===== src/rtl/attack_pkg.sv =====
// Shared types and width helpers for the naval-battle attack engine.
package attack_pkg;

  typedef enum logic [2:0] {LOAD, PLAY, EVAL, RESP, OVER} state_e;

  // Per-shot result flags; the ship id travels alongside because its width is a parameter.
  typedef struct packed {
    logic hit;
    logic rep;
    logic inval;
    logic sunk;
  } res_flags_t;

  function automatic int id_w(input int n_ships);
    return $clog2(n_ships + 1);
  endfunction

  function automatic int cnt_w(input int rows, input int cols);
    return $clog2(rows * cols + 1);
  endfunction

endpackage


===== src/rtl/ship_tracker.sv =====
// Per-ship remaining-cell counters with sunk mask and all-sunk flag.
module ship_tracker
  import attack_pkg::*;
#(
  parameter int N_SHIPS = 6,
  parameter int ID_W    = 3,
  parameter int CNT_W   = 7
) (
  input  logic               clk,
  input  logic               reset,
  input  logic               clr_i,
  input  logic               inc_en_i,
  input  logic [ID_W-1:0]    inc_id_i,
  input  logic               dec_en_i,
  input  logic [ID_W-1:0]    dec_id_i,
  output logic               last_o,
  output logic [N_SHIPS-1:0] sunk_mask_o,
  output logic               all_sunk_o
);

  logic [CNT_W-1:0]   rem_q [N_SHIPS];
  logic [N_SHIPS-1:0] sunk_q;

  // Counters grow while loading and shrink on first hits; a 1->0 step marks the ship sunk.
  always_ff @(posedge clk) begin
    if (reset || clr_i) begin
      for (int i = 0; i < N_SHIPS; i++) rem_q[i] <= '0;
      sunk_q <= '0;
    end else begin
      for (int i = 0; i < N_SHIPS; i++) begin
        if (inc_en_i && inc_id_i == ID_W'(i + 1)) begin
          rem_q[i] <= rem_q[i] + CNT_W'(1);
        end else if (dec_en_i && dec_id_i == ID_W'(i + 1)) begin
          rem_q[i] <= rem_q[i] - CNT_W'(1);
          if (rem_q[i] == CNT_W'(1)) sunk_q[i] <= 1'b1;
        end
      end
    end
  end

  always_comb begin
    last_o     = 1'b0;
    all_sunk_o = 1'b1;
    for (int i = 0; i < N_SHIPS; i++) begin
      if (dec_id_i == ID_W'(i + 1) && rem_q[i] == CNT_W'(1)) last_o = 1'b1;
      if (rem_q[i] != '0) all_sunk_o = 1'b0;
    end
  end

  assign sunk_mask_o = sunk_q;

endmodule


===== src/rtl/attack_engine.sv =====
// Sequential attack engine: fleet map, shot map and game FSM.
// Optional SHOT_CNT_EN adds saturating shot_cnt/miss_cnt outputs.
module attack_engine
  import attack_pkg::*;
#(
  parameter int  ROWS    = 8,
  parameter int  COLS    = 8,
  parameter int  N_SHIPS = 6,
  localparam int R_W     = $clog2(ROWS),
  localparam int C_W     = $clog2(COLS),
  localparam int ID_W    = id_w(N_SHIPS),
  localparam int CNT_W   = cnt_w(ROWS, COLS)
) (
  input  logic               clk,
  input  logic               reset,
  input  logic               cfg_we,
  input  logic [R_W-1:0]     cfg_row,
  input  logic [C_W-1:0]     cfg_col,
  input  logic [ID_W-1:0]    cfg_ship,
  input  logic               cfg_start,
  input  logic               new_game,
  output logic               cfg_err,
  input  logic               atk_valid,
  output logic               atk_ready,
  input  logic [R_W-1:0]     atk_row,
  input  logic [C_W-1:0]     atk_col,
  output logic               res_valid,
  output logic               res_hit,
  output logic               res_repeat,
  output logic               res_inval,
  output logic               res_sunk,
  output logic [ID_W-1:0]    res_ship,
  output logic [N_SHIPS-1:0] sunk_mask,
  output logic               game_over
`ifdef SHOT_CNT_EN
  ,
  output logic [CNT_W-1:0]   shot_cnt,
  output logic [CNT_W-1:0]   miss_cnt
`endif
);

  localparam int             CELLS  = ROWS * COLS;
  localparam int             IDX_W  = $clog2(CELLS);
  localparam logic [R_W:0]   ROWS_L = (R_W + 1)'(ROWS);
  localparam logic [C_W:0]   COLS_L = (C_W + 1)'(COLS);
  localparam logic [ID_W-1:0] NS_L  = ID_W'(N_SHIPS);

  state_e            state_q, state_d;
  logic [R_W-1:0]    row_q;
  logic [C_W-1:0]    col_q;
  logic [ID_W-1:0]   map_q [CELLS];
  logic [CELLS-1:0]  shot_q;
  logic              cfg_err_q, res_valid_q;
  res_flags_t        flags_q, eval_flags_s;
  logic [ID_W-1:0]   ship_q, eval_ship_s, cell_id_s;
  logic [IDX_W-1:0]  cfg_idx_s, atk_idx_s;
  logic              cfg_ok_s, load_wr_s, load_err_s, inc_en_s;
  logic              atk_in_s, was_shot_s, dec_en_s, last_s, all_sunk_s;
  logic              atk_ready_s, game_over_s;

  assign cfg_idx_s  = IDX_W'(cfg_row) * IDX_W'(COLS) + IDX_W'(cfg_col);
  assign atk_idx_s  = IDX_W'(row_q) * IDX_W'(COLS) + IDX_W'(col_q);
  assign cfg_ok_s   = ({1'b0, cfg_row} < ROWS_L) && ({1'b0, cfg_col} < COLS_L)
                      && (cfg_ship <= NS_L) && (map_q[cfg_idx_s] == '0);
  assign load_wr_s  = (state_q == LOAD) && cfg_we && cfg_ok_s;
  assign load_err_s = (state_q == LOAD) && cfg_we && !cfg_ok_s;
  assign inc_en_s   = load_wr_s && (cfg_ship != '0);
  assign atk_in_s   = ({1'b0, row_q} < ROWS_L) && ({1'b0, col_q} < COLS_L);
  assign cell_id_s  = map_q[atk_idx_s];
  assign was_shot_s = shot_q[atk_idx_s];
  assign dec_en_s   = (state_q == EVAL) && atk_in_s && !was_shot_s && (cell_id_s != '0);

  ship_tracker #(.N_SHIPS(N_SHIPS), .ID_W(ID_W), .CNT_W(CNT_W)) u_tracker (
    .clk        (clk),
    .reset      (reset),
    .clr_i      (new_game),
    .inc_en_i   (inc_en_s),
    .inc_id_i   (cfg_ship),
    .dec_en_i   (dec_en_s),
    .dec_id_i   (cell_id_s),
    .last_o     (last_s),
    .sunk_mask_o(sunk_mask),
    .all_sunk_o (all_sunk_s)
  );

  // Shot classification from the captured coordinate.
  always_comb begin
    eval_flags_s = '0;
    eval_ship_s  = '0;
    if (!atk_in_s) begin
      eval_flags_s.inval = 1'b1;
    end else begin
      eval_flags_s.hit  = (cell_id_s != '0);
      eval_flags_s.rep  = was_shot_s;
      eval_flags_s.sunk = !was_shot_s && (cell_id_s != '0) && last_s;
      eval_ship_s       = cell_id_s;
    end
  end

  // FSM state register.
  always_ff @(posedge clk) begin
    if (reset) state_q <= LOAD;
    else       state_q <= state_d;
  end

  // FSM next state; a start with no ship cells (counting a same-cycle write) ends the game at once.
  always_comb begin
    state_d = state_q;
    if (new_game) begin
      state_d = LOAD;
    end else begin
      case (state_q)
        LOAD:    if (cfg_start) state_d = (all_sunk_s && !inc_en_s) ? OVER : PLAY;
                 else           state_d = LOAD;
        PLAY:    if (atk_valid) state_d = EVAL;
                 else           state_d = PLAY;
        EVAL:    state_d = RESP;
        RESP:    state_d = all_sunk_s ? OVER : PLAY;
        OVER:    state_d = OVER;
        default: state_d = LOAD;
      endcase
    end
  end

  // FSM outputs.
  always_comb begin
    atk_ready_s = (state_q == PLAY);
    game_over_s = (state_q == OVER);
  end

  // Maps, captured shot and result pulse; new_game discards any pending result.
  always_ff @(posedge clk) begin
    if (reset || new_game) begin
      for (int i = 0; i < CELLS; i++) map_q[i] <= '0;
      shot_q      <= '0;
      row_q       <= '0;
      col_q       <= '0;
      cfg_err_q   <= 1'b0;
      res_valid_q <= 1'b0;
      flags_q     <= '0;
      ship_q      <= '0;
    end else begin
      cfg_err_q   <= load_err_s;
      res_valid_q <= (state_q == EVAL);
      if (load_wr_s) map_q[cfg_idx_s] <= cfg_ship;
      if (state_q == PLAY && atk_valid) begin
        row_q <= atk_row;
        col_q <= atk_col;
      end
      if (state_q == EVAL) begin
        flags_q <= eval_flags_s;
        ship_q  <= eval_ship_s;
        if (atk_in_s) shot_q[atk_idx_s] <= 1'b1;
      end else begin
        flags_q <= '0;
        ship_q  <= '0;
      end
    end
  end

`ifdef SHOT_CNT_EN
  logic [CNT_W-1:0] shot_cnt_q, miss_cnt_q;

  // Saturating counters of fresh valid shots and of fresh water shots.
  always_ff @(posedge clk) begin
    if (reset || new_game) begin
      shot_cnt_q <= '0;
      miss_cnt_q <= '0;
    end else if (state_q == EVAL && atk_in_s && !was_shot_s) begin
      if (shot_cnt_q != '1) shot_cnt_q <= shot_cnt_q + CNT_W'(1);
      if (cell_id_s == '0 && miss_cnt_q != '1) miss_cnt_q <= miss_cnt_q + CNT_W'(1);
    end
  end

  assign shot_cnt = shot_cnt_q;
  assign miss_cnt = miss_cnt_q;
`endif

  assign cfg_err    = cfg_err_q;
  assign atk_ready  = atk_ready_s;
  assign game_over  = game_over_s;
  assign res_valid  = res_valid_q;
  assign res_hit    = flags_q.hit;
  assign res_repeat = flags_q.rep;
  assign res_inval  = flags_q.inval;
  assign res_sunk   = flags_q.sunk;
  assign res_ship   = ship_q;

endmodule


===== config.mk =====
export PLATFORM = ihp-sg13g2
export DESIGN_NAME = attack_engine
export DESIGN_NICKNAME = d
export VERILOG_FILES = /design/src/rtl/attack_pkg.sv /design/src/rtl/ship_tracker.sv /design/src/rtl/attack_engine.sv
export SDC_FILE = /design/constraint.sdc
export NUM_CORES = 1
export LEC_CHECK = 0
export BUFFER_PORTS_ARGS = -buffer_cell sg13g2_buf_2
export CAP_MARGIN = 20
export CORE_MARGIN = 24
export CORE_UTILIZATION = 55
export CTS_CLUSTER_SIZE = 8
export DETAILED_ROUTE_END_ITERATION = 6
export GPL_ROUTABILITY_DRIVEN = 0
export HOLD_SLACK_MARGIN = 0.02
export PLACE_DENSITY_LB_ADDON = 0.08
export SYNTH_ARGS = -nofsm -noshare
export SYNTH_HDL_FRONTEND = slang
export SYNTH_SLANG_ARGS = --single-unit

===== constraint.sdc =====
create_clock -name clk -period 3.22 [get_ports clk]
set_clock_uncertainty 0.2 [all_clocks]
set_input_delay 0.644 -clock clk [delete_from_list [all_inputs] [get_ports clk]]
set_output_delay 0.644 -clock clk [all_outputs]
set_load 0.01 [all_outputs]

==> results by group, run 1 <==
Die
  – Core area: 0.0613 mm^2
  – Site Rows: 65
  – Die Y: 298 um
  – Initial Utilization: 0.560
  – Top-level port count: 38
  – Die Wd: 298 um
  – Die Area: 0.0888 mm^2
  – Number of tapcells: 0

Drt
  – First-pass detailed-route iteration total: 5
  – Initial DRC count: 1,286
  – Wirelength, routed: 81,000 um
  – Metal4 WL post-DR: 5640 um
  – Final ANT Viol Nets: 0
  – Drt wl/cell: 31.8 um
  – Via density: 6.61
  – DRC: 0
  – Wire length on Metal3: 36,100 um
  – Vias: 16,841
  – Wl on Metal2: 39,000 um

Placement
  – Post-DP Area: 0.0365 mm^2
  – PortBufs: 36
  – Detail Placement HPWL: 63,500 um
  – Pre-CTS setup slack: 144 ps

Power
  – P_int: 7910 uW
  – P_sw: 1480 uW
  – Maximum vdd ir drop: 7.34 mV
  – Switching Fraction: 0.158
  – Seq pwr share: 0.576
  – Combinational power share: 0.036
  – Overall power: 9400 uW
  – Clock power share: 0.388
  – Leak: 1.60 uW
  – Pwr Density: 241 mW/mm^2

Synthesis
  – Syn Area/Cell: 16.2 um^2
  – Synth cell types: 38
  – Sequential fraction of the synthesis area: 0.458
  – Ys Warns: 2
  – Flops & latches, synth: 321
  – Top_reg_cell synth: dfrbpq_1
  – Mapped Cells: 2,117
  – Synthesized cell area: 0.0344 mm^2

Final layout
  – Most frequent cells in the layout: dfrbpq_1, tiehi, nand2_1, o21ai_1, buf_1
  – Seq. cell area: 0.0157 mm^2
  – Share of layout cells above drive strength 1: 0.0746
  – Final #Nets: 2,560
  – Area growth from synthesis to layout: 13.5%
  – Fillcell total: 3,156
  – Multi-input gate area: 0.0152 mm^2
  – Layout Cell Area excl Fill: 0.0390 mm^2
  – Antenna Cells: 0

GRT
  – Remaining global-route overflow: 0
  – Number of global-route vias before repair: 16,400
  – Tot GR Track Use: 0.117
  – Largest net degree at the start of global routing: 9
  – First-pass GRT wire length: 121,000 um
  – Antenna violations before repair: 0

Clock network
  – Clock buffer depth: 3
  – Cts hold-fix bufs: 0
  – Worst-path clk slew: 30 ps
  – Num CTS Buffers: 50
  – Clk sinks: 321
  – CTS tree: done
  – # H-tree levels: 3
  – Worst-Skew Late Latency: 340 ps
  – CTS root buffer: buf_8

STA
  – Fin crit period: 3100 ps
  – Crit share post-route: 0.962
  – Max Fclk: 323 MHz
  – Relative slew slack: 0.748
  – Hold WS: 78.2 ps
  – Max Slew Vio Count: 0
  – RSZ-0062 raised after global routing: no
  – PnR worst setup slack: 121 ps
  – Worst-margin pin slew: 632 ps
  – Final Hold Fails: 0
  – Setup-failing EPs final: 0
  – Setup TNS: 0 ps
  – Max-fanout violation count: 0

Outcome
  – Status: complete, no violations

Hold path
  – Hold Crit Start: shot_q[4]$_SDFFE_PP0P_
  – HP Class: reg2reg

Setup path
  – FF-to-FF Start: col_q[1]$_SDFFE_PP0P_
  – Critical Path Fanout Max: 8
  – WP data arrival: 3100 ps
  – Crit path launch: col_q[1]$_SDFFE_PP0P_
  – Startpoint types: flop
  – CP endpoint kind: flop
  – Req. time, crit path: 3230 ps
  – Crit Path Category: reg2reg

Run
  – Max Cap Violations: 0
## critical path, cell delays in order (launching register included)
cell	delay, ps
dfrbpq_1	250
buf_1	180
buf_2	190
nor2b_1	70
buf_4	130
buf_1	150
a22oi_1	140
a21oi_1	90
o21ai_1	140
nand4_1	320
nor3_2	260
buf_1	210
nor2b_1	200
a221oi_1	180
buf_1	120
o21ai_1	100
o21ai_1	60
## area by class of cell
type / count / share of cell area
multi-input combinational: 1483 / 0.391
sequential: 321 / 0.403
timing repair buffer: 309 / 0.0760
clock buffer: 58 / 0.0624
inverter: 52 / 0.00749
clock inverter: 1 / 0.000140
tie: 322 / 0.0599
## worst paths after layout
kind	slack [ps]	cells past startpoint	endpoint
min	80	2	shot_q[4]$_SDFFE_PP0P_
min reg2reg	80	2	shot_q[4]$_SDFFE_PP0P_
max reg2reg	120	16	u_tracker.rem_q[0][9]$_SDFFCE_PN0P_
max	120	16	u_tracker.rem_q[0][9]$_SDFFCE_PN0P_
## state kept, by name, summed over array words and instances, names as in the netlist
register and cells:
res_sunk 1, col_q 3, res_hit 1, u_tracker.rem_q 42
res_ship 3, res_repeat 1, cfg_err 1, row_q 3
map_q 192, shot_q 64, state_q 3, u_tracker.sunk_mask_o 6
res_valid 1
## power groups by stage
stage | clock network, uW | registers (uW) | logic [uW]
floorplan | 0 | 5460 | 244
global placement | 0 | 5460 | 320
detailed placement | 0 | 5460 | 324
CTS | 3660 | 5420 | 324
global route | 3810 | 5410 | 368
finish | 3640 | 5420 | 338
## timing repair
item | 4_1_cts | 5_1_grt
endpoints found under the setup margin | 0 | 7
resized for setup | 0 | 1
setup buffers | 0 | 3
## cell usage after synthesis, drive strengths merged (6+ instances only)
| library cell | n | area share |
|---|---|---|
| a21o | 26 | 0.0096 |
| a21oi | 166 | 0.044 |
| a221oi | 48 | 0.020 |
| a22oi | 87 | 0.027 |
| and2 | 51 | 0.013 |
| and3 | 21 | 0.0078 |
| buf | 259 | 0.090 |
| dfrbpq | 321 | 0.46 |
| inv | 52 | 0.0085 |
| mux2 | 132 | 0.070 |
| mux4 | 19 | 0.021 |
| nand2 | 273 | 0.058 |
| nand2b | 24 | 0.0063 |
| nand3 | 52 | 0.014 |
| nand3b | 11 | 0.0041 |
| nand4 | 18 | 0.0057 |
| nor2 | 158 | 0.033 |
| nor2b | 37 | 0.0098 |
| nor3 | 42 | 0.012 |
| nor4 | 17 | 0.0060 |
| o21ai | 269 | 0.071 |
| or2 | 14 | 0.0037 |
| or3 | 6 | 0.0022 |
## metrics by stage
stage	cells	util
2_1_floorplan	2437	-
3_3_place_gp	2484	0.596
3_5_place_dp	2484	0.596
4_1_cts	2543	0.636
5_1_grt	2546	0.636
6_report	2546	0.636
## cells by family after synthesis
kind of cell / share of synthesized area
buf+inv: 0.0986
compound gates: 0.172
simple gates: 0.180
other cells: 0.000422
flops: 0.458
mux: 0.0907
xor+xnor: 0.000845
## per-layer routing
metal   up-vias  GRT usage  part of all wire
Metal5        -   0.000154            0.0027
Metal4       29    0.00788             0.070
Metal3      728      0.186              0.45
Metal2     7904      0.284              0.48
Metal1     8180          -                 -
(Power assumes the default switching activity.)
==> run 2: changes to the inputs <==
--- a/config.mk
+++ b/config.mk
@@ -5,6 +5,7 @@
 export SDC_FILE = /design/constraint.sdc
 export NUM_CORES = 1
 export LEC_CHECK = 0
+export ABC_AREA = 1
 export BUFFER_PORTS_ARGS = -buffer_cell sg13g2_buf_2
 export CAP_MARGIN = 20
 export CORE_MARGIN = 24
==> run 2 against run 1 <==
Compared with the run above:
- first-iteration DRC count is 7.6% higher
- combinational power is 6% higher
- highest routed layer unchanged
- cell count is 27% higher
- routed wire length is 4.7% higher
- flip-flop and latch count stayed put
- clock power hardly changed
- sequential share of layout area is 2.4 points lower
- global-route usage is 0.45 points lower
- via count is 14% higher
- critical path type unchanged
- register-to-register slack better by 110 ps
- critical endpoint is now u_tracker.rem_q[0][12]$_SDFFCE_PN0P_
- maximum frequency is 3.7% higher
- total power is 0.38% higher
==> results by group, run 2 <==
GRT
  – Antenna violations before repair: 0 (unchanged)
  – Tot GR Track Use: 0.112 (was 0.117)
  – First-pass GRT wire length: 129,000 um (was 121,000 um)
  – Largest net degree at the start of global routing: 9 (unchanged)
  – Number of global-route vias before repair: 18,403 (was 16,400)
  – Remaining global-route overflow: 0 (unchanged)

Power
  – Pwr Density: 228 mW/mm^2 (was 241 mW/mm^2)
  – Overall power: 9430 uW (was 9400 uW)
  – Leak: 1.89 uW (was 1.60 uW)
  – Maximum vdd ir drop: 11.2 mV (was 7.34 mV)

Final layout
  – Share of layout cells above drive strength 1: 0.0994 (was 0.0746)
  – Fillcell total: 3,929 (was 3,156)
  – Final #Nets: 3,253 (was 2,560)
  – Biggest regs: map_q (192), shot_q (64), u_tracker.rem_q (42) (unchanged)
  – Seq. cell area: 0.0157 mm^2 (unchanged)
  – Antenna Cells: 0 (unchanged)
  – Area growth from synthesis to layout: 7.61% (was 13.5%)
  – Commonest non-fill, non-tap cell in the layout: nand2_1
  – Most frequent cells in the layout: nand2_1, nand3_1, dfrbpq_1, tiehi, nor2_1 (was dfrbpq_1, tiehi, nand2_1, o21ai_1, buf_1)
  – Max reg flops: 192 (unchanged)
  – Multi-input gate area: 0.0169 mm^2 (was 0.0152 mm^2)
  – Post-route core utilization: 0.601 (was 0.636)
  – Largest register by flop count: map_q (unchanged)

Synthesis
  – Top_reg_cell synth: dfrbpq_1 (unchanged)
  – Most frequent cells after synthesis: nand2_1, nand3_1, dfrbpq_1, nor2_1, inv_1 (was dfrbpq_1, nand2_1, o21ai_1, a21oi_1, nor2_1)
  – Syn Area/Cell: 13.4 um^2 (was 16.2 um^2)
  – Top cells by area, synth: dfrbpq_1, nand2_1, nand3_1 (was dfrbpq_1, o21ai_1, mux2_1)
  – Post-synth top area share: 0.408 (was 0.458)
  – Most frequent cell after synthesis: nand2_1 (was dfrbpq_1)
  – Ys Warns: 2 (unchanged)
  – Mapped Cells: 2,879 (was 2,117)
  – Synthesized cell area: 0.0385 mm^2 (was 0.0344 mm^2)
  – Dominant cell type by area after synthesis: dfrbpq_1 (unchanged)
  – Flops & latches, synth: 321 (unchanged)
  – Sequential fraction of the synthesis area: 0.408 (was 0.458)
  – Synth cell types: 36 (was 38)

Die
  – Number of tapcells: 0 (unchanged)
  – Initial Utilization: 0.558 (was 0.560)
  – Core area: 0.0690 mm^2 (was 0.0613 mm^2)
  – Top-level port count: 38 (unchanged)
  – Site Rows: 69 (was 65)
  – Die Y: 313 um (was 298 um)
  – Die Wd: 313 um (was 298 um)
  – Die Area: 0.0977 mm^2 (was 0.0888 mm^2)

Drt
  – Wirelength, routed: 84,800 um (was 81,000 um)
  – Via density: 5.92 (was 6.61)
  – Final ANT Viol Nets: 0 (unchanged)
  – Initial DRC count: 1,384 (was 1,286)
  – Vias: 19,176 (was 16,841)
  – Drt wl/cell: 26.2 um (was 31.8 um)
  – First-pass detailed-route iteration total: 5 (unchanged)
  – DRC: 0 (unchanged)

STA
  – Crit share post-route: 0.928 (was 0.962)
  – Setup-failing EPs final: 0 (unchanged)
  – Max-fanout violation count: 0 (unchanged)
  – Max Fclk: 335 MHz (was 323 MHz)
  – Worst-margin pin slew: 695 ps (was 632 ps)
  – Relative slew slack: 0.723 (was 0.748)
  – Max Slew Vio Count: 0 (unchanged)
  – Setup TNS: 0 ps (unchanged)
  – Final Hold Fails: 0 (unchanged)
  – RSZ-0062 raised after global routing: no (unchanged)
  – Fin crit period: 2990 ps (was 3100 ps)

Run
  – Max Cap Violations: 0 (unchanged)

Setup path
  – Worst r2r path cells: 20 (was 16)
  – Crit Path Category: reg2reg (unchanged)
  – WP data arrival: 3010 ps (was 3100 ps)
  – CP endpoint kind: flop (unchanged)
  – Critical path's slowest cell: dfrbpq_1 (was nand4_1)
  – Crit-path most repeated cell: nand2_1 (was buf_1)
  – Reg2reg end: u_tracker.rem_q[0][12]$_SDFFCE_PN0P_ (was u_tracker.rem_q[0][9]$_SDFFCE_PN0P_)
  – Critical Path Fanout Max: 8 (unchanged)
  – Max stage delay on crit path: 400 ps (was 320 ps)
  – Startpoint types: flop (unchanged)
  – Ordered list of cells on the worst path: inv_16 > buf_1 > nor2b_2 > buf_1 > nand2_1 > nand2_1 > nor2_2 > nand2_1 > nand2_1 > nand2_1 > nor2_1 > nand2_2 > nor2_2 > a21oi_2 > buf_2 > nand3_1 > buf_1 > buf_1 > nand4_1 > nand2_2 (was buf_1 > buf_2 > nor2b_1 > buf_4 > buf_1 > a22oi_1 > a21oi_1 > o21ai_1 > nand4_1 > nor3_2 > buf_1 > nor2b_1 > a221oi_1 > buf_1 > o21ai_1 > o21ai_1)
  – FF-to-FF Start: col_q[0]$_SDFFE_PP0P_ (was col_q[1]$_SDFFE_PP0P_)
  – Reg2Reg Setup Slack: 230 ps (was 120 ps)
  – Req. time, crit path: 3240 ps (was 3230 ps)

Clock network
  – Setup bufs post-CTS: 0 (unchanged)
  – Clk sinks: 321 (unchanged)
  – # H-tree levels: 3 (unchanged)
  – CTS tree: done (unchanged)
  – Worst-path clk slew: 30 ps (about the same)
  – Cts hold-fix bufs: 0 (unchanged)
  – Num CTS Buffers: 50 (unchanged)
  – CTS root buffer: buf_8 (unchanged)
  – Clock buffer depth: 3 (unchanged)
  – Worst-Skew Late Latency: 350 ps (was 340 ps)
  – Cts repair resizes: 0 (unchanged)

Placement
  – PortBufs: 36 (unchanged)
  – Detail Placement HPWL: 66,000 um (was 63,500 um)

Hold path
  – Worst Hold Path EP: shot_q[52]$_SDFFE_PP0P_ (was shot_q[4]$_SDFFE_PP0P_)
  – HP Class: reg2reg (unchanged)
  – Hold Crit Start: shot_q[52]$_SDFFE_PP0P_ (was shot_q[4]$_SDFFE_PP0P_)
  – Worst hold path depth: 2 (unchanged)

Outcome
  – Status: complete, no violations (unchanged)
==> run 2: cell types whose count changed after synthesis, moves of 41 or more <==
cell / delta
nand2_2: +54
nand3_1: +321
nor2_2: +41
mux2_1: -132
and2_1: -45
inv_4: +63
nand2_1: +631
o21ai_1: -184
inv_1: +135
buf_1: -56
a22oi_1: -70
a21oi_1: -50
==> run 2: kinds of logic (layout without fill, tap and decap cells) <==
family | Yosys count | count (layout) | synth area share
other cells | 2 | 322 | 0.000377
flops | 321 | 321 | 0.408
buf+inv | 538 | 578 | 0.151
simple gates | 1767 | 1767 | 0.375
compound gates | 237 | 237 | 0.0593
xor+xnor | 14 | 14 | 0.00528
==> run 2: final cells by class <==
cell class | count | area share
multi-input combinational | 2018 | 0.409
sequential | 321 | 0.380
clock buffer | 58 | 0.0588
tie | 322 | 0.0564
timing repair buffer | 262 | 0.0527
inverter | 257 | 0.0438
clock inverter | 1 | 0.000131
==> run 2: routing by layer <==
metal,vias up,global-route usage,wire length [um],part of all wire
Metal1,9759,-,-,-
Metal4,11,0.00509,5650,0.067
Metal2,8653,0.278,42000,0.50
Metal5,-,0.000490,136,0.0016
Metal3,753,0.176,37000,0.44
==> run 2: how the worst max path moves through the flow <==
| stage | start | end | slack [ps] | cells past startpoint |
|---|---|---|---|---|
| 3_5_place_dp | cfg_col[1] | map_q[34][0]$_SDFFCE_PN0P_ | 40 | 18 |
| 6_report | col_q[0]$_SDFFE_PP0P_ | u_tracker.rem_q[0][12]$_SDFFCE_PN0P_ | 230 | 20 |
| 2_1_floorplan | cfg_col[0] | map_q[53][0]$_SDFFCE_PN0P_ | 790 | 22 |
| 4_1_cts | col_q[0]$_SDFFE_PP0P_ | u_tracker.rem_q[0][7]$_SDFFCE_PN0P_ | 240 | 21 |
| 5_1_grt | col_q[0]$_SDFFE_PP0P_ | u_tracker.rem_q[0][7]$_SDFFCE_PN0P_ | 8 | 21 |
| 3_3_place_gp | cfg_col[1] | map_q[37][1]$_SDFFCE_PN0P_ | 110 | 19 |
==> run 2: worst max-delay path: cells and delay by family, from the launching register on <==
family | cells | cell delay, ps
DFF | 1 | 400
and+or+nand+nor | 13 | 1260
AOI/OAI and AO/OA | 1 | 140
buffers and inverters | 6 | 860
==> run 2: where the power goes <==
part / total, uW / internal, uW / switching (uW)
clock network: 3650 / 2400 / 1250
registers: 5430 / 5420 / 9.60
logic: 357 / 87.1 / 270
==> run 2: metrics by stage <==
step	area [um^2]	cells	setup slack, ps	hold slack (ps)
2_1_floorplan	40800	3199	787	61.6
3_3_place_gp	39000	3180	107	71.0
3_5_place_dp	39000	3180	40.0	73.5
4_1_cts	41400	3239	238	80.5
5_1_grt	41400	3239	7.74	94.8
6_report	41400	3239	231	81.4
==> run 3: changes to the inputs <==
--- a/config.mk
+++ b/config.mk
@@ -9,12 +9,13 @@
 export BUFFER_PORTS_ARGS = -buffer_cell sg13g2_buf_2
 export CAP_MARGIN = 20
 export CORE_MARGIN = 24
-export CORE_UTILIZATION = 55
+export CORE_UTILIZATION = 41
 export CTS_CLUSTER_SIZE = 8
 export DETAILED_ROUTE_END_ITERATION = 6
 export GPL_ROUTABILITY_DRIVEN = 0
-export HOLD_SLACK_MARGIN = 0.02
+export HOLD_SLACK_MARGIN = 0.1
 export PLACE_DENSITY_LB_ADDON = 0.08
 export SYNTH_ARGS = -nofsm -noshare
 export SYNTH_HDL_FRONTEND = slang
+export SYNTH_HIERARCHICAL = 1
 export SYNTH_SLANG_ARGS = --single-unit
==> run 3 against run 2 <==
Compared with the run above:
- critical path depth up 2
- via count up 5.5%
- non-clock buffer count up 259
- flip-flop and latch count unchanged
- area after synthesis down 2.0%
- critical endpoint is now map_q[34][2]$_SDFFCE_PN0P_
- largest power group unchanged
==> results by group, run 3 <==
Outcome
  – Status: complete, no violations (unchanged)

Clock network
  – Clk sinks: 321 (unchanged)
  – Clock buffer depth: 3 (unchanged)
  – Num CTS Buffers: 50 (unchanged)
  – Worst-path clk slew: 20 ps (was 30 ps)
  – CTS root buffer: buf_16 (was buf_8)
  – CTS tree: done (unchanged)
  – Worst-Skew Late Latency: 290 ps (was 350 ps)
  – # H-tree levels: 3 (unchanged)

Power
  – Leak: 3.11 uW (was 1.89 uW)
  – Maximum vdd ir drop: 5.40 mV (was 11.2 mV)
  – Pwr Density: 229 mW/mm^2 (was 228 mW/mm^2)
  – Overall power: 9930 uW (was 9430 uW)

Synthesis
  – Synth cell types: 37 (was 36)
  – Most frequent cells after synthesis: nand2_1, nand3_1, dfrbpq_1, nand4_1, inv_1 (was nand2_1, nand3_1, dfrbpq_1, nor2_1, inv_1)
  – Sequential fraction of the synthesis area: 0.417 (was 0.408)
  – Synthesized cell area: 0.0377 mm^2 (was 0.0385 mm^2)
  – Mapped Cells: 2,595 (was 2,879)
  – Post-synth top area share: 0.417 (was 0.408)
  – Most frequent cell after synthesis: nand2_1 (unchanged)
  – Top_reg_cell synth: dfrbpq_1 (unchanged)
  – Dominant cell type by area after synthesis: dfrbpq_1 (unchanged)
  – Top cells by area, synth: dfrbpq_1, nand3_1, nand2_1 (was dfrbpq_1, nand2_1, nand3_1)
  – Flops & latches, synth: 321 (unchanged)
  – Syn Area/Cell: 14.5 um^2 (was 13.4 um^2)
  – Ys Warns: 4 (was 2)

GRT
  – Antenna violations before repair: 0 (unchanged)
  – Number of global-route vias before repair: 19,956 (was 18,403)
  – Tot GR Track Use: 0.0998 (was 0.112)
  – Largest net degree at the start of global routing: 9 (unchanged)
  – First-pass GRT wire length: 143,000 um (was 129,000 um)
  – Remaining global-route overflow: 0 (unchanged)

Setup path
  – Startpoint types: primary input (was flop)
  – CP endpoint kind: flop (unchanged)
  – Crit Path Category: in2reg (was reg2reg)
  – Req. time, crit path: 3180 ps (was 3240 ps)
  – Worst r2r path cells: 22 (was 20)
  – Critical Path Fanout Max: 8 (unchanged)
  – WP data arrival: 3040 ps (was 3010 ps)

Hold path
  – HP Class: reg2reg (unchanged)
  – Worst hold path depth: 2 (unchanged)

Final layout
  – Fillcell total: 5,583 (was 3,929)
  – Largest register by flop count: map_q (unchanged)
  – Commonest non-fill, non-tap cell in the layout: nand2_1 (unchanged)
  – Layout Cell Area excl Fill: 0.0434 mm^2 (was 0.0414 mm^2)
  – Final #Nets: 3,263 (was 3,253)
  – Post-route core utilization: 0.480 (was 0.601)
  – Area growth from synthesis to layout: 15.1% (was 7.61%)
  – Most frequent cells in the layout: nand2_1, nand3_1, buf_1, dfrbpq_1, tiehi (was nand2_1, nand3_1, dfrbpq_1, tiehi, nor2_1)
  – Antenna Cells: 0 (unchanged)
  – Biggest regs: map_q (192), shot_q (64), u_tracker/rem_q (42) (was map_q (192), shot_q (64), u_tracker.rem_q (42))
  – Share of layout cells above drive strength 1: 0.108 (was 0.0994)
  – Max reg flops: 192 (unchanged)

Drt
  – Vias: 20,232 (was 19,176)
  – DRC: 0 (unchanged)
  – First-pass detailed-route iteration total: 5 (unchanged)
  – Via density: 6.23 (was 5.92)
  – Drt wl/cell: 29.5 um (was 26.2 um)
  – Final ANT Viol Nets: 0 (unchanged)
  – Initial DRC count: 1,324 (was 1,384)
  – Wirelength, routed: 95,900 um (was 84,800 um)

Placement
  – PortBufs: 36 (unchanged)
  – Detail Placement HPWL: 76,000 um (was 66,000 um)
  – Pre-CTS setup slack: -211 ps (was 40.0 ps)
  – Post-DP Area: 0.0405 mm^2 (was 0.0390 mm^2)

Die
  – Number of tapcells: 0 (unchanged)
  – Die Wd: 351 um (was 313 um)
  – Core area: 0.0904 mm^2 (was 0.0690 mm^2)
  – Top-level port count: 38 (unchanged)
  – Initial Utilization: 0.417 (was 0.558)
  – Site Rows: 79 (was 69)
  – Die Area: 0.123 mm^2 (was 0.0977 mm^2)
  – Die Y: 351 um (was 313 um)

Run
  – Max Cap Violations: 0 (unchanged)

STA
  – Max Slew Vio Count: 0 (unchanged)
  – Hold WS: 94.2 ps (was 81.4 ps)
  – Crit share post-route: 0.956 (was 0.928)
  – Relative slew slack: 0.772 (was 0.723)
  – Max-fanout violation count: 0 (unchanged)
  – Fin crit period: 3080 ps (was 2990 ps)
  – Setup-failing EPs final: 0 (unchanged)
  – Worst-margin pin slew: 573 ps (was 695 ps)
  – Max Fclk: 325 MHz (was 335 MHz)
  – PnR worst setup slack: 143 ps (was 231 ps)
  – Final Hold Fails: 0 (unchanged)
-- run 3: routing by layer --
layer | vias up | global-route usage | wire [um]
Metal5 | - | 0.000111 | 96
Metal4 | 15 | 0.00477 | 4590
Metal3 | 673 | 0.178 | 46600
Metal2 | 9335 | 0.220 | 44600
Metal1 | 10209 | - | -
-- run 3: cells by family after synthesis --
kind of cell,count (synthesis),synth area share
buffers and inverters,447,0.139
AND/OR/NAND/NOR,1486,0.353
XOR/XNOR,15,0.00577
other,3,0.000577
flip-flops,321,0.417
AO/OA/AOI/OAI,323,0.0845
-- run 3: area by class of cell --
class,count,area [um^2],share of cell area
timing repair buffer,521,4740,0.109
clock inverter,1,5.44,0.000125
clock buffer,58,2630,0.0606
inverter,202,1200,0.0277
multi-input combinational,1824,16800,0.386
sequential,321,15700,0.362
tie,322,2340,0.0538
-- run 3: final timing paths --
check	start	endpoint	slack, ps
hold / removal	u_tracker/sunk_mask_o[3]$_SDFFE_PP0P_	u_tracker/sunk_mask_o[3]$_SDFFE_PP0P_	90
setup reg to reg	col_q[1]$_SDFFE_PP0P_	u_tracker/rem_q[1][1]$_SDFFCE_PN0P_	220
setup / recovery	cfg_col[1]	map_q[34][2]$_SDFFCE_PN0P_	140
hold reg to reg	u_tracker/sunk_mask_o[3]$_SDFFE_PP0P_	u_tracker/sunk_mask_o[3]$_SDFFE_PP0P_	90
-- run 3: stage by stage --
| stage | TNS [ps] | instances |
|---|---|---|
| after global placement | -4390 | 3173 |
| final | 0 | 3249 |
| after detailed placement | -8170 | 3174 |
| after global routing | -32.5 | 3249 |
| after CTS | 0 | 3237 |
| after floorplan | 0 | 2914 |
-- run 3: where the power goes --
part | switching (uW) | internal (uW)
sequential | 13.9 | 5430
clock | 1310 | 2620
combinational | 405 | 156
total | 1730 | 8200
-- run 3: what timing repair did --
action                                  4_1_cts  5_1_grt
hold endpoints to repair                      4        0
resized for setup                             0       11
setup buffers                                 0       12
endpoints found under the setup margin        0       67
hold buffers                                  4        0
-- run 3: worst max-delay path, stage by stage --
cell     delay [ps]
buf_2           120
buf_8           110
nand2_2          50
nor2b_2          70
buf_1           180
nand2_1          60
nand2_1          60
nor2b_1          80
nand3_1         180
nand2_2          70
nand3_1         100
nand2_2          50
nand2_2          50
nor2_2          120
buf_1           200
buf_1           210
buf_1           150
buf_1           180
nand4_1         140
buf_2           110
nand3_1          40
nand2_1          60
